<file path="src/rtl/fifo_rd_stream_pkg.sv">
// Shared read/write-side FIFO definitions: default geometry, Gray helpers,
// and the output-buffer occupancy encoding.
package fifo_rd_stream_pkg;

  localparam int unsigned FIFO_ADDR_W = 8;
  localparam int unsigned FIFO_DATA_W = 8;

  typedef enum logic [1:0] {
    OCC_NONE = 2'd0,
    OCC_ONE  = 2'd1,
    OCC_TWO  = 2'd2
  } occ_e;

  function automatic logic [31:0] bin2gray(input logic [31:0] bin);
    return bin ^ (bin >> 1);
  endfunction

  function automatic logic [31:0] gray2bin(input logic [31:0] gray);
    logic [31:0] bin;
    bin = gray;
    for (int unsigned i = 1; i < 32; i++) begin
      bin = bin ^ (gray >> i);
    end
    return bin;
  endfunction

endpackage

</file>
<file path="src/rtl/fifo_out_skid.sv">
// Two-entry output buffer that absorbs the RAM read latency and presents a
// valid/ready stream; head is held stable until popped.
module fifo_out_skid
  import fifo_rd_stream_pkg::*;
#(
  parameter int unsigned DATA_W = FIFO_DATA_W
) (
  input  logic              clk,
  input  logic              rst,
  input  logic              push,
  input  logic [DATA_W-1:0] push_data,
  input  logic              pop,
  output logic              m_valid,
  output logic [DATA_W-1:0] m_data,
  output logic [1:0]        occ
);

  occ_e              state, state_nxt;
  logic [DATA_W-1:0] head, head_nxt;
  logic [DATA_W-1:0] tail, tail_nxt;

  always_ff @(posedge clk or posedge rst) begin
    if (rst) begin
      state <= OCC_NONE;
      head  <= '0;
      tail  <= '0;
    end else begin
      state <= state_nxt;
      head  <= head_nxt;
      tail  <= tail_nxt;
    end
  end

  // A push into a full buffer cannot happen: the reader throttles issue so
  // occupancy plus in-flight never exceeds two.
  always_comb begin
    state_nxt = state;
    head_nxt  = head;
    tail_nxt  = tail;
    case (state)
      OCC_NONE: begin
        if (push) begin
          head_nxt  = push_data;
          state_nxt = OCC_ONE;
        end
      end
      OCC_ONE: begin
        case ({push, pop})
          2'b10: begin
            tail_nxt  = push_data;
            state_nxt = OCC_TWO;
          end
          2'b01: state_nxt = OCC_NONE;
          2'b11: head_nxt = push_data;
          default: ;
        endcase
      end
      OCC_TWO: begin
        if (pop) begin
          head_nxt = tail;
          if (push) tail_nxt = push_data;
          else      state_nxt = OCC_ONE;
        end
      end
      default: state_nxt = OCC_NONE;
    endcase
  end

  assign m_valid = (state != OCC_NONE);
  assign m_data  = head;
  assign occ     = state;

endmodule

</file>
<file path="src/rtl/fifo_rd_stream.sv">
// Read-side controller of the dual-clock FIFO: read pointer (binary/Gray),
// RAM read address, empty flag, fill level and the output stream.
module fifo_rd_stream
  import fifo_rd_stream_pkg::*;
#(
  parameter int unsigned ADDR_W = FIFO_ADDR_W,
  parameter int unsigned DATA_W = FIFO_DATA_W
) (
  input  logic              r_clk,
  input  logic              r_rst,
  input  logic [ADDR_W:0]   r_wptr_gray_sync,
  output logic [ADDR_W:0]   r_ptr_gray,
  output logic [ADDR_W-1:0] r_addr,
  input  logic [DATA_W-1:0] r_data,
  output logic              r_empty,
  output logic [ADDR_W:0]   r_level,
  output logic              m_valid,
  input  logic              m_ready,
  output logic [DATA_W-1:0] m_data
);

  localparam int unsigned PW = ADDR_W + 1;

  logic [ADDR_W:0] r_bin;
  logic [ADDR_W:0] r_bin_nxt;
  logic [ADDR_W:0] r_gray_nxt;
  logic [ADDR_W:0] w_bin;
  logic            inflight;
  logic [1:0]      occ;
  logic [2:0]      committed;
  logic            pop;
  logic            issue;

  assign r_empty    = (r_ptr_gray == r_wptr_gray_sync);
  assign r_addr     = r_bin[ADDR_W-1:0];
  assign r_bin_nxt  = r_bin + 1'b1;
  assign r_gray_nxt = PW'(bin2gray(32'(r_bin_nxt)));
  assign w_bin      = PW'(gray2bin(32'(r_wptr_gray_sync)));

  assign pop = m_valid & m_ready;

  // Words already owned by the read side after this edge: buffered plus the
  // one arriving from RAM, minus the one leaving. Never negative since pop
  // implies a buffered word.
  assign committed = 3'(occ) + 3'(inflight) - 3'(pop);
  assign issue     = !r_empty && (committed < 3'd2);

  always_ff @(posedge r_clk or posedge r_rst) begin
    if (r_rst) begin
      r_bin      <= '0;
      r_ptr_gray <= '0;
      r_level    <= '0;
      inflight   <= 1'b0;
    end else begin
      if (issue) begin
        r_bin      <= r_bin_nxt;
        r_ptr_gray <= r_gray_nxt;
      end
      inflight <= issue;
      r_level  <= w_bin - r_bin;
    end
  end

  fifo_out_skid #(
    .DATA_W (DATA_W)
  ) u_skid (
    .clk       (r_clk),
    .rst       (r_rst),
    .push      (inflight),
    .push_data (r_data),
    .pop       (pop),
    .m_valid   (m_valid),
    .m_data    (m_data),
    .occ       (occ)
  );

endmodule

</file>
<file path="config.mk">
export PLATFORM = asap7
export DESIGN_NAME = fifo_rd_stream
export DESIGN_NICKNAME = d
export VERILOG_FILES = /design/src/rtl/fifo_rd_stream_pkg.sv /design/src/rtl/fifo_out_skid.sv /design/src/rtl/fifo_rd_stream.sv
export SDC_FILE = /design/constraint.sdc
export NUM_CORES = 1
export LEC_CHECK = 0
export BUFFER_PORTS_ARGS = -buffer_cell BUFx2_ASAP7_75t_R
export CAP_MARGIN = 20
export CORE_MARGIN = 1.5
export CORE_UTILIZATION = 32
export CORNER = TC
export CTS_CLUSTER_SIZE = 10
export DETAILED_ROUTE_END_ITERATION = 12
export PLACE_DENSITY_LB_ADDON = 0.08
export SLEW_MARGIN = 20
export SYNTH_ARGS = -nofsm -noshare
export SYNTH_HDL_FRONTEND = slang
export SYNTH_SLANG_ARGS = --single-unit
</file>
<file path="constraint.sdc">
# times in ps, capacitances in fF
create_clock -name r_clk -period 1076 [get_ports r_clk]
set_clock_uncertainty 20 [all_clocks]
set_input_delay 215.2 -clock r_clk [delete_from_list [all_inputs] [get_ports r_clk]]
set_output_delay 215.2 -clock r_clk [all_outputs]
set_load 2 [all_outputs]
</file>
Word-level counts from Yosys, hierarchy flattened
Index checks and enable logic that the tools add are counted.
- register bits: 46
- bits in latches: 0
- bits in writable memories: 0
- bits in read-only memories: 0
- input bits: 20
- output and inout bits: 36
- word-level logic and storage cells: 56
- memories: 0
- add/sub/neg operators: 4
- $mul: 0
- div/mod/pow operators: 0
- magnitude comparators: 1
- eq/ne operators: 13
- shift operators: 0
- multiplexer cells: 12
- bitwise operators: 10
- reduce and logical (&&, ||, !) cells: 9
- operators by type and width (operator ; count):
    $mux W8 ; 5
    $pmux W8 S3 ; 1
    $xor A9 B8 Y9 ; 2
    $pmux W8 S2 ; 1
    $reduce_and A4 Y1 ; 3
    $ne A2 B2 Y1 const B ; 5
    $add A9 B1 Y9 const B ; 1
    $eq A9 B9 Y1 ; 1
    $sub A9 B9 Y9 ; 1
    $xor A9 B1 Y9 ; 1
    $xor A9 B2 Y9 ; 1
    $xor A9 B3 Y9 ; 1
    $xor A9 B4 Y9 ; 1
    $xor A9 B5 Y9 ; 1
    $xor A9 B6 Y9 ; 1
    $xor A9 B7 Y9 ; 1
    $eq A2 B2 Y1 const B ; 3
    $mux W2 ; 3
    $pmux W2 S3 ; 1
    $eq A2 B1 Y1 const B ; 2
    $pmux W2 S2 ; 1
    $reduce_bool A2 Y1 ; 2
    $add A2 B1 Y3 ; 1
    $lt A3 B2 Y1 const B ; 1
    8 further kinds ; 8

Longest topological paths before layout
Gate-level depths: netlist of run 1.
- depth in word-level cells: 9
- mapped depth: 14
- gate-level depth less buffers: 13

Hierarchy
Synthesis of run 1 repeated with hierarchy kept, for this count alone.
- cells, all modules: 313
- area total of the unflattened synthesis: 43.915 um^2
- by module, submodules not included (module ; times used ; cells an instance ; area an instance (um^2)):
    fifo_rd_stream ; 1 ; 208 ; 29.510
    fifo_out_skid ; 1 ; 105 ; 14.405

Worst setup path after synthesis of run 1
OpenSTA, ideal clock, no wires.
- path type: input-to-reg
- start point: input r_wptr_gray_sync[8]
- end point: register r_level[8]
- library setup time: 18.8 ps
- arrival: 621.5 ps
- data required time: 1037.2 ps
- setup slack: 415.7 ps
- stages on the path: 14
- cells stage by stage: XNOR2x1 > XNOR2x1 > XNOR2x2 > XNOR2x1 > AOI22x1 > AO221x1 > BUFx6f > FAx1 > INVx1 > OA211x2 > AO221x1 > OA211x2 > AO221x1 > XNOR2x2
- longest elaborated chain between the ends: 9
- ends and longest elaborated chain (what ; line ; source):
    from (decl) ; fifo_rd_stream.sv:11 ; input logic [ADDR_W:0] r_wptr_gray_sync,
    $xor A9 B8 Y9 ; fifo_rd_stream_pkg.sv:22 ; bin = bin ^ (gray >> i);
    $xor A9 B7 Y9 ; fifo_rd_stream_pkg.sv:22 ;
    $xor A9 B6 Y9 ; fifo_rd_stream_pkg.sv:22 ;
    $xor A9 B5 Y9 ; fifo_rd_stream_pkg.sv:22 ;
    $xor A9 B4 Y9 ; fifo_rd_stream_pkg.sv:22 ;
    $xor A9 B3 Y9 ; fifo_rd_stream_pkg.sv:22 ;
    $xor A9 B2 Y9 ; fifo_rd_stream_pkg.sv:22 ;
    $xor A9 B1 Y9 (*) ; fifo_rd_stream_pkg.sv:22 ;
    $sub A9 B9 Y9 (*) ; fifo_rd_stream.sv:60 ; r_level <= w_bin - r_bin;
    to (signal assigned) ; fifo_rd_stream.sv:60 ;
    to (decl) ; fifo_rd_stream.sv:16 ; output logic [ADDR_W:0] r_level,
Mark *: on every way between the ends. The rest lies on a longest branch, timed or not.
A chain may end at the register's enable or synchronous reset.

Worst setup path after layout of run 1
- start point: input r_wptr_gray_sync[8]
- end point: output r_empty
- longest elaborated chain between the ends: 1
- ends and longest elaborated chain (what ; line ; source):
    $eq A9 B9 Y1 ; fifo_rd_stream.sv:34 ; assign r_empty = (r_ptr_gray == r_wptr_gray_sync);
    to (decl) ; fifo_rd_stream.sv:15 ; output logic r_empty,
No other way between the ends.

==> flow_metrics.env, run 1 <==
export IMPL_synthAdderAreaFrac=0.0128
export IMPL_cts_resized=0
export IMPL_post_route_util=0.390
export IMPL_synth_comb_area_leader="XOR/XNOR gates"
export IMPL_cts_max_level=2
export IMPL_postCtsSetupRepairBufs=0
export IMPL_leakage_nw=32.0
export IMPL_final_setup_tns_ps=0
export IMPL_synthTopCellsByArea="DFFASRHQNx1 41%, XNOR2x2 15%, AO21x1 5.8%"
export IMPL_synth_seq_cells=45
export IMPL_start_util=0.324
export IMPL_path_cells="BUFx2 > XNOR2x2 > OR4x1 > OR4x1 > INVx1 > BUFx2"
export IMPL_grt_ovfl_total=0
export IMPL_die_w_microns=14.5
export IMPL_post_route_period_util=0.624
export IMPL_fmax_mhz=1490
export IMPL_synth_compound_area_frac=0.193
export IMPL_rsz0062_at_grt="false"
export IMPL_status="complete, no violations"
export IMPL_layout_common_cells="55 x BUFx2, 45 x INVx1, 45 x DFFASRHQNx1, 45 x TIEHIx1, 39 x XNOR2x2"
export IMPL_firstDrtPassIters=2
export IMPL_synthSimpleGateAreaFrac=0.126
export IMPL_num_vias=2789
export IMPL_hp_class="reg2reg"
export IMPL_cts_buffer_depth=2
export IMPL_layout_cells_non_filler=472
export IMPL_start_kind="primary input"
export IMPL_ios=56
export IMPL_slew_violations=0
export IMPL_hpwl_microns=668
export IMPL_numCtsBuffers=5
export IMPL_clkSinkCount=45
export IMPL_drtIter0Drc=51
export IMPL_ant_nets=0
export IMPL_worstSkewPairLatency_ps=59
export IMPL_grt_pass1_vias=2593
export IMPL_n_antenna_cell=0
export IMPL_post_route_min_period_ps=672
export IMPL_nets=409
export IMPL_fp_coreArea_sq_um=130
export IMPL_hold_depth=2
export IMPL_holdBufCountCts=0
export IMPL_synthCells=292
export IMPL_end_kind="primary output"
export IMPL_die_y_microns=14.5
export IMPL_routed_wl_microns=883
export IMPL_grt_pass1_wl_microns=1400
export IMPL_ys_seq_area_frac=0.405
export IMPL_yosysTopAreaCellShare=0.405
export IMPL_final_common_cell="BUFx2"
export IMPL_ff2ff_path_depth=11
export IMPL_areaGrowthSynthToFinish_pct=20.3
export IMPL_r2r_end="r_level[8]"
export IMPL_wl_per_cell_microns=1.87
export IMPL_die_area_sq_um=209
export IMPL_drc_errors=0
export IMPL_placedCellCount=464
export IMPL_ys_flop_type="DFFASRHQNx1"
export IMPL_yosysTopAreaCell="DFFASRHQNx1"
export IMPL_holdPathEnd="u_skid.m_data[0]"
export IMPL_cp_arrival_ps=437
export IMPL_grt_start_max_net_pins=46
export IMPL_netlist_area_sq_um=42.1
export IMPL_cp_max_fo=9
export IMPL_via_per_inst=5.91
export IMPL_place_congestion=0.507
export IMPL_finalHoldViolations=0
export IMPL_slew_headroom=0.310
export IMPL_synth_xor_area_frac=0.193
export IMPL_reg2reg_from="r_bin[1]"
export IMPL_cp_required_ps=841
export IMPL_fp_row_count=42
export IMPL_fin_total_pwr_mw=0.374
export IMPL_critPathSlowestCell="OR4x1"
export IMPL_path_class="in2out"
export IMPL_avgSynthCellArea_sq_um=0.144
export IMPL_portBuffers=55
export IMPL_ctsRootBufferMaster="BUFx4"
export IMPL_vdd_ir_drop_worst_uv=1500
export IMPL_critPathBufInv=3
export IMPL_yosysWarnings=1
export IMPL_clk_pin_slew_worst_paths_ps=28
export IMPL_ys_types=30
export IMPL_fill_cells=696
export IMPL_max_slew_worst_pin_slew_ps=221
export IMPL_cts_tree="done"
export IMPL_critPathTopFamily="simple AND/OR/NAND/NOR gates"
export IMPL_track_usage=0.0531
export IMPL_drive_above_1_share=0.412
export IMPL_powerDensity_mw_per_mm2=7390
export IMPL_reg2reg_slack_ps=585
export IMPL_slowest_delay_ps=72
export IMPL_hp_start="u_skid.m_data[0]"
export IMPL_async_flop_share=1.00
export IMPL_finalSetupViolCount=0
export IMPL_cap_violations=0
per-stage QoR:
| stage | hold slack, ps | cell area, sq um | setup WS, ps |
|---|---|---|---|
| floorplan | 51.3 | 44.0 | 416 |
| global placement | 49.8 | 49.6 | 377 |
| detailed placement | 49.9 | 49.6 | 366 |
| CTS | 48.9 | 50.6 | 403 |
| global route | 50.2 | 50.6 | 398 |
| finish | 48.3 | 50.6 | 404 |
cells in the mapped netlist, types with 2 or more instances:
cell type and count:
INVx1 46, DFFASRHQNx1 45, XNOR2x2 39, AO21x1 28, OA21x2 24, NAND2x1 22
AND2x2 12, OA211x2 11, BUFx2 10, OR3x1 9, NOR2x1 7, XNOR2x1 7
XOR2x2 4, AND3x1 3, AO221x1 3, AOI21x1 3, AO22x1 2, FAx1 2
OAI21x1 2, OR2x2 2, OR4x1 2
registers in the layout, summed over array words and instances (netlist names):
register / cells
u_skid.occ: 2
r_ptr_gray: 8
inflight: 1
u_skid.tail: 8
r_bin: 9
r_level: 9
u_skid.m_data: 8
routing by layer:
metal	vias to the layer above	routed length, microns	global-route usage
M6	0	0	0
M3	110	413	0.102
M1	1067	-	-
M7	-	0	0
M4	30	62	0.0197
M5	0	30	0.0181
M2	1582	376	0.121
layout make-up:
| class | instances | area [sq um] | share of cell area |
|---|---|---|---|
| Clock buffer | 7 | 0.919 | 0.0182 |
| Clock inverter | 1 | 0.0875 | 0.00173 |
| Inverter | 46 | 2.03 | 0.0400 |
| Multi-Input combinational cell | 189 | 22.1 | 0.436 |
| Sequential cell | 45 | 17.1 | 0.337 |
| Tap cell | 84 | 2.45 | 0.0484 |
| Tie cell | 45 | 1.97 | 0.0389 |
| Timing Repair Buffer | 55 | 4.01 | 0.0792 |
power breakdown:
group	internal (mW)	switching (mW)
clock	0.0167	0.0174
combinational	0.123	0.101
sequential	0.0910	0.0244
worst max-delay path by stage:
stage,startpoint,endpoint,slack (ps),cells after the start
after floorplan,r_wptr_gray_sync[8],r_level[8],416,14
after global placement,r_wptr_gray_sync[7],r_level[8],377,14
after detailed placement,r_wptr_gray_sync[7],r_level[8],366,14
after CTS,r_wptr_gray_sync[8],r_empty,403,6
after global routing,r_wptr_gray_sync[8],r_empty,398,6
final,r_wptr_gray_sync[8],r_empty,404,6
logic make-up (layout without fill, tap and decap cells):
kind of cell             after synthesis  after routing
AO/OA/AOI/OAI                         77             77
AND/OR/NAND/NOR                       59             59
buffers and inverters                 57            109
XOR/XNOR                              50             50
flip-flops                            45             45
adder cells (fa/ha/maj)                3              3
other                                  1             45
tightest hold or removal path: cells and delay by family, from the launching register on:
family	cells	cell delay (ps)
buf+inv	1	10
flops	1	56
compound gates	1	21
Note: power is estimated with default switching activity, not from simulation.
==> run 2: changes to the inputs <==
==> constraint.sdc (replaced) <==
# times in ps, capacitances in fF
create_clock -name r_clk -period 685 [get_ports r_clk]
set_clock_uncertainty 20 [all_clocks]
set_input_delay 137 -clock r_clk [delete_from_list [all_inputs] [get_ports r_clk]]
set_output_delay 137 -clock r_clk [all_outputs]
set_load 2 [all_outputs]
==> run 2 against run 1 <==
Effect of this change:
- critical path depth grew 8
- utilization shrank 0.20 points
- hold slack gained 0.23 ps
- highest routed layer unchanged
- largest cell class unchanged
- count of clock-buffer cells in the layout is the same
- power grew 54%
- cell area shrank 0.52%
==> flow_metrics.env, run 2 (synthesis gave the netlist of run 1 again) <==
export IMPL_grt_ovfl_total=0
export IMPL_post_route_min_period_ps=569
export IMPL_finalHoldViolations=0
export IMPL_leakage_nw=31.5
export IMPL_fmax_mhz=1760
export IMPL_vdd_ir_drop_worst_uv=2250
export IMPL_routed_wl_microns=880
export IMPL_layout_common_cells="57 x BUFx2, 45 x INVx1, 45 x DFFASRHQNx1, 45 x TIEHIx1, 39 x XNOR2x2"
export IMPL_rsz0062_at_grt="false"
export IMPL_status="complete, no violations"
export IMPL_hp_start="u_skid.m_data[0]"
export IMPL_critPathBufInv=2
export IMPL_drtIter0Drc=55
export IMPL_worstSkewPairLatency_ps=58
export IMPL_track_usage=0.0526
export IMPL_grt_start_max_net_pins=46
export IMPL_cp_required_ps=707
export IMPL_ant_nets=0
export IMPL_ff2ff_path_depth=11
export IMPL_numCtsBuffers=5
export IMPL_nets=409
export IMPL_powerDensity_mw_per_mm2=11500
export IMPL_ios=56
export IMPL_top_layer_used="M5"
export IMPL_cts_resized=0
export IMPL_cts_buffer_depth=2
export IMPL_wl_m2_microns=381
export IMPL_cts_tree="done"
export IMPL_path_class="in2reg"
export IMPL_hpwl_microns=662
export IMPL_hp_class="reg2reg"
export IMPL_post_route_period_util=0.831
export IMPL_cp_arrival_ps=591
export IMPL_end_kind="register"
export IMPL_die_w_microns=14.5
export IMPL_fp_row_count=42
export IMPL_drc_errors=0
export IMPL_num_vias=2709
export IMPL_worst_path_stages=14
export IMPL_start_util=0.324
export IMPL_final_common_cell="BUFx2"
export IMPL_cap_violations=0
export IMPL_final_setup_tns_ps=0
export IMPL_portBuffers=55
export IMPL_largestRegisters="r_bin x9, r_level x9"
export IMPL_critPathTopFamily="compound AO/OA/AOI/OAI gates"
export IMPL_r2r_end="r_level[8]"
export IMPL_pre_cts_ws_ps=53.8
export IMPL_clk_pin_slew_worst_paths_ps=27
export IMPL_drive_above_1_share=0.412
export IMPL_firstDrtPassIters=3
export IMPL_slew_headroom=0.367
export IMPL_routed_wl_m3_microns=411
export IMPL_dr_wl_m4_microns=55
export IMPL_fp_coreArea_sq_um=130
export IMPL_areaGrowthSynthToFinish_pct=19.6
export IMPL_n_antenna_cell=0
export IMPL_critPathSlowestCell="XNOR2x2"
export IMPL_die_y_microns=14.5
export IMPL_wl_per_cell_microns=1.86
export IMPL_postCtsSetupRepairBufs=0
export IMPL_max_slew_worst_pin_slew_ps=203
export IMPL_cts_max_level=2
export IMPL_grt_pass1_wl_microns=1390
export IMPL_start_kind="primary input"
export IMPL_holdBufCountCts=0
export IMPL_reg2reg_from="r_bin[1]"
export IMPL_fin_ws_ps=116
export IMPL_finalSetupViolCount=0
export IMPL_reg2reg_slack_ps=198
export IMPL_grt_pass1_vias=2605
export IMPL_place_congestion=0.507
export IMPL_via_per_inst=5.74
export IMPL_clkSinkCount=45
export IMPL_path_cells="BUFx2 > XNOR2x1 > XNOR2x1 > XNOR2x2 > XNOR2x1 > AOI22x1 > AO221x1 > FAx1 > INVx1 > OA211x2 > AO221x1 > OA211x2 > AO221x1 > XNOR2x2"
export IMPL_ctsRootBufferMaster="BUFx4"
export IMPL_hold_depth=2
export IMPL_slew_violations=0
export IMPL_slowest_delay_ps=48
export IMPL_holdPathEnd="u_skid.m_data[0]"
export IMPL_cp_max_fo=4
export IMPL_die_area_sq_um=209
[run 2: worst max path at each step]
| stage | start | to | slack (ps) |
|---|---|---|---|
| 4_1_cts | r_wptr_gray_sync[7] | r_level[8] | 116 |
| 5_1_grt | r_wptr_gray_sync[8] | r_level[8] | 101 |
| 6_report | r_wptr_gray_sync[7] | r_level[8] | 116 |
| 3_5_place_dp | r_wptr_gray_sync[7] | r_level[8] | 54 |
| 2_1_floorplan | r_wptr_gray_sync[8] | r_level[8] | 103 |
| 3_3_place_gp | r_wptr_gray_sync[7] | r_level[8] | 64 |
[run 2: stage by stage]
step / total power [mW] / instance area [sq um] / instances / util / hold slack, ps
after detailed placement: 0.542 / 49.6 / 464 / 0.382 / 50.0
after global routing: 0.606 / 50.3 / 472 / 0.388 / 50.2
after floorplan: 0.480 / 44.0 / 336 / - / 51.3
after global placement: 0.542 / 49.6 / 464 / 0.382 / 49.8
after CTS: 0.585 / 50.3 / 472 / 0.388 / 49.1
final: 0.577 / 50.3 / 472 / 0.388 / 48.5
[run 2: area by class of cell]
type / count / area, sq um
multi-input combinational: 189 / 22.1
clock buffer: 7 / 0.656
sequential: 45 / 17.1
timing repair buffer: 55 / 4.01
tie: 45 / 1.97
tap: 84 / 2.45
fill: 689 / 79.5
inverter: 46 / 2.03
clock inverter: 1 / 0.0875
[run 2: power breakdown]
part / internal (mW) / switching, mW / total [mW]
logic: 0.194 / 0.159 / 0.352
clock network: 0.0169 / 0.0262 / 0.0430
registers: 0.143 / 0.0383 / 0.181
total: 0.353 / 0.223 / 0.577
[run 2: layer usage]
layer,vias to the layer above,track usage
M7,-,0
M1,1066,-
M2,1511,0.121
M3,102,0.0992
M5,0,0.0183
M6,0,0
M4,30,0.0193
[run 2: tightest hold or removal path, delay by kind of cell, from the launching register on]
family / cells / cell delay [ps]
buffers and inverters: 1 / 10
AOI/OAI and AO/OA: 1 / 21
DFF: 1 / 55
==> run 3: changes to the inputs <==
==> constraint.sdc (replaced) <==
# times in ps, capacitances in fF
create_clock -name r_clk -period 540 [get_ports r_clk]
set_clock_uncertainty 20 [all_clocks]
set_input_delay 108 -clock r_clk [delete_from_list [all_inputs] [get_ports r_clk]]
set_output_delay 108 -clock r_clk [all_outputs]
set_load 2 [all_outputs]
==> run 3 against run 2 <==
Effect of this change:
- clock power rose by 26%
- sequential cell count did not move
- register-to-register slack got worse by 120 ps
- utilization rose by 1.0 points
- power rose by 29%
- cell area rose by 2.7%
- global-route usage fell by 0.061 points
- hold slack got worse by 0.22 ps
- count of clock-buffer cells in the layout fell by 2
- routed wire length fell by 1.1%
- cell count rose by 3.2%
- setup slack got worse by 74 ps
- critical endpoint unchanged
==> flow_metrics.env, run 3 (synthesis gave the netlist of run 1 again) <==
export IMPL_slew_violations=0
export IMPL_end_kind="register"
export IMPL_slowest_delay_ps=43
export IMPL_rsz0062_at_grt="false"
export IMPL_areaGrowthSynthToFinish_pct=22.9
export IMPL_slew_headroom=0.368
export IMPL_via_per_inst=5.74
export IMPL_ios=56
export IMPL_drtIter0Drc=48
export IMPL_placedCellCount=480
export IMPL_path_class="in2reg"
export IMPL_clkSinkCount=45
export IMPL_cts_resized=0
export IMPL_start_util=0.324
export IMPL_path_cells="BUFx2 > XNOR2x1 > XNOR2x1 > XNOR2x2 > XNOR2x1 > AOI22x1 > AO221x1 > FAx1 > INVx1 > OA211x2 > AO221x1 > OA211x2 > AO221x1 > XNOR2x2"
export IMPL_place_congestion=0.520
export IMPL_grt_pass1_vias=2679
export IMPL_final_setup_tns_ps=0
export IMPL_hp_start="u_skid.m_data[7]"
export IMPL_fp_row_count=42
export IMPL_cap_violations=0
export IMPL_ant_nets=0
export IMPL_pre_cts_ws_ps=-20.2
export IMPL_drive_above_1_share=0.434
export IMPL_final_common_cell="BUFx2"
export IMPL_vdd_ir_drop_worst_uv=2730
export IMPL_hpwl_microns=673
export IMPL_finalSetupViolCount=0
export IMPL_critPathSlowestCell="AO221x1"
export IMPL_cts_buffer_depth=2
export IMPL_cts_tree="done"
export IMPL_cts_max_level=2
export IMPL_drc_errors=0
export IMPL_wl_per_cell_microns=1.79
export IMPL_largestRegisters="r_bin x9, r_level x9"
export IMPL_start_kind="primary input"
export IMPL_die_w_microns=14.5
export IMPL_track_usage=0.0520
export IMPL_postCtsSetupRepairBufs=0
export IMPL_post_route_min_period_ps=498
export IMPL_cp_max_fo=4
export IMPL_grt_pass1_wl_microns=1380
export IMPL_holdBufCountCts=0
export IMPL_die_y_microns=14.5
export IMPL_finalHoldViolations=0
export IMPL_fill_cells=678
export IMPL_layout_cells_non_filler=487
export IMPL_num_vias=2797
export IMPL_crit_start="r_wptr_gray_sync[7]"
export IMPL_portBuffers=55
export IMPL_ctsRootBufferMaster="BUFx4"
export IMPL_fp_coreArea_sq_um=130
export IMPL_worstSkewPairLatency_ps=60
export IMPL_holdWs_ps=48.3
export IMPL_nets=425
export IMPL_critPathTopFamily="compound AO/OA/AOI/OAI gates"
export IMPL_firstDrtPassIters=2
export IMPL_max_slew_worst_pin_slew_ps=202
export IMPL_critPathBufInv=2
export IMPL_reg2reg_from="r_bin[1]"
export IMPL_layout_common_cells="55 x BUFx2, 45 x INVx1, 45 x DFFASRHQNx1, 45 x TIEHIx1, 39 x XNOR2x2"
export IMPL_post_route_util=0.398
export IMPL_post_route_period_util=0.922
export IMPL_fin_ws_ps=42.0
export IMPL_die_area_sq_um=209
export IMPL_cp_arrival_ps=520
export IMPL_leakage_nw=33.2
export IMPL_n_antenna_cell=0
export IMPL_hp_class="reg2reg"
export IMPL_grt_ovfl_total=0
export IMPL_fmax_mhz=2010
export IMPL_cp_required_ps=562
export IMPL_powerDensity_mw_per_mm2=14400
export IMPL_routed_wl_microns=870
export IMPL_numCtsBuffers=5
export IMPL_grt_start_max_net_pins=46
export IMPL_status="complete, no violations"
export IMPL_clk_pin_slew_worst_paths_ps=28
run 3: report_power, final:
part           internal [mW]  switching [mW]  total (mW)
Clock                 0.0190          0.0350      0.0540
Combinational          0.257           0.203       0.459
Sequential             0.181          0.0484       0.230
run 3: metal layers:
metal / vias to the layer above / track usage / wire length (microns)
M7: - / 0 / 0
M6: 0 / 0 / 0
M5: 0 / 0.0175 / 28
M4: 31 / 0.0141 / 41
M3: 103 / 0.107 / 428
M2: 1566 / 0.115 / 372
M1: 1097 / - / -
run 3: worst reg2reg max path, stage by stage, from the launching register on:
cell	delay, ps
DFFASRHQNx1	86
XNOR2x2	49
NAND3x1	20
AOI22x1	15
AO221x1	43
FAx1	33
INVx1	12
OA211x2	36
AO221x1	35
OA211x2	32
AO221x1	32
XNOR2x2	29
run 3: worst paths after layout:
path	end	slack, ps	depth (start not counted)
max	r_level[8]	42	14
min	u_skid.m_data[7]	48	2
max reg2reg	r_level[8]	80	11
min reg2reg	u_skid.m_data[7]	48	2
max in group asynchronous	u_skid.m_data[1]	386	2
min in group asynchronous	r_bin[2]	70	2
run 3: area by class of cell:
| cell class | count | area (sq um) | share of cell area |
|---|---|---|---|
| clock buffer | 5 | 0.510 | 0.00987 |
| clock inverter | 2 | 0.190 | 0.00367 |
| inverter | 46 | 2.03 | 0.0392 |
| multi-input combinational | 189 | 22.1 | 0.427 |
| sequential | 45 | 17.1 | 0.330 |
| tap | 84 | 2.45 | 0.0474 |
| tie | 45 | 1.97 | 0.0381 |
| timing repair buffer | 71 | 5.41 | 0.105 |
run 3: metrics by stage:
stage / power [mW] / cell area [sq um]
global placement: 0.697 / 51.0
global route: 0.779 / 51.7
CTS: 0.754 / 51.7
finish: 0.743 / 51.7
floorplan: 0.610 / 44.0
detailed placement: 0.700 / 51.0
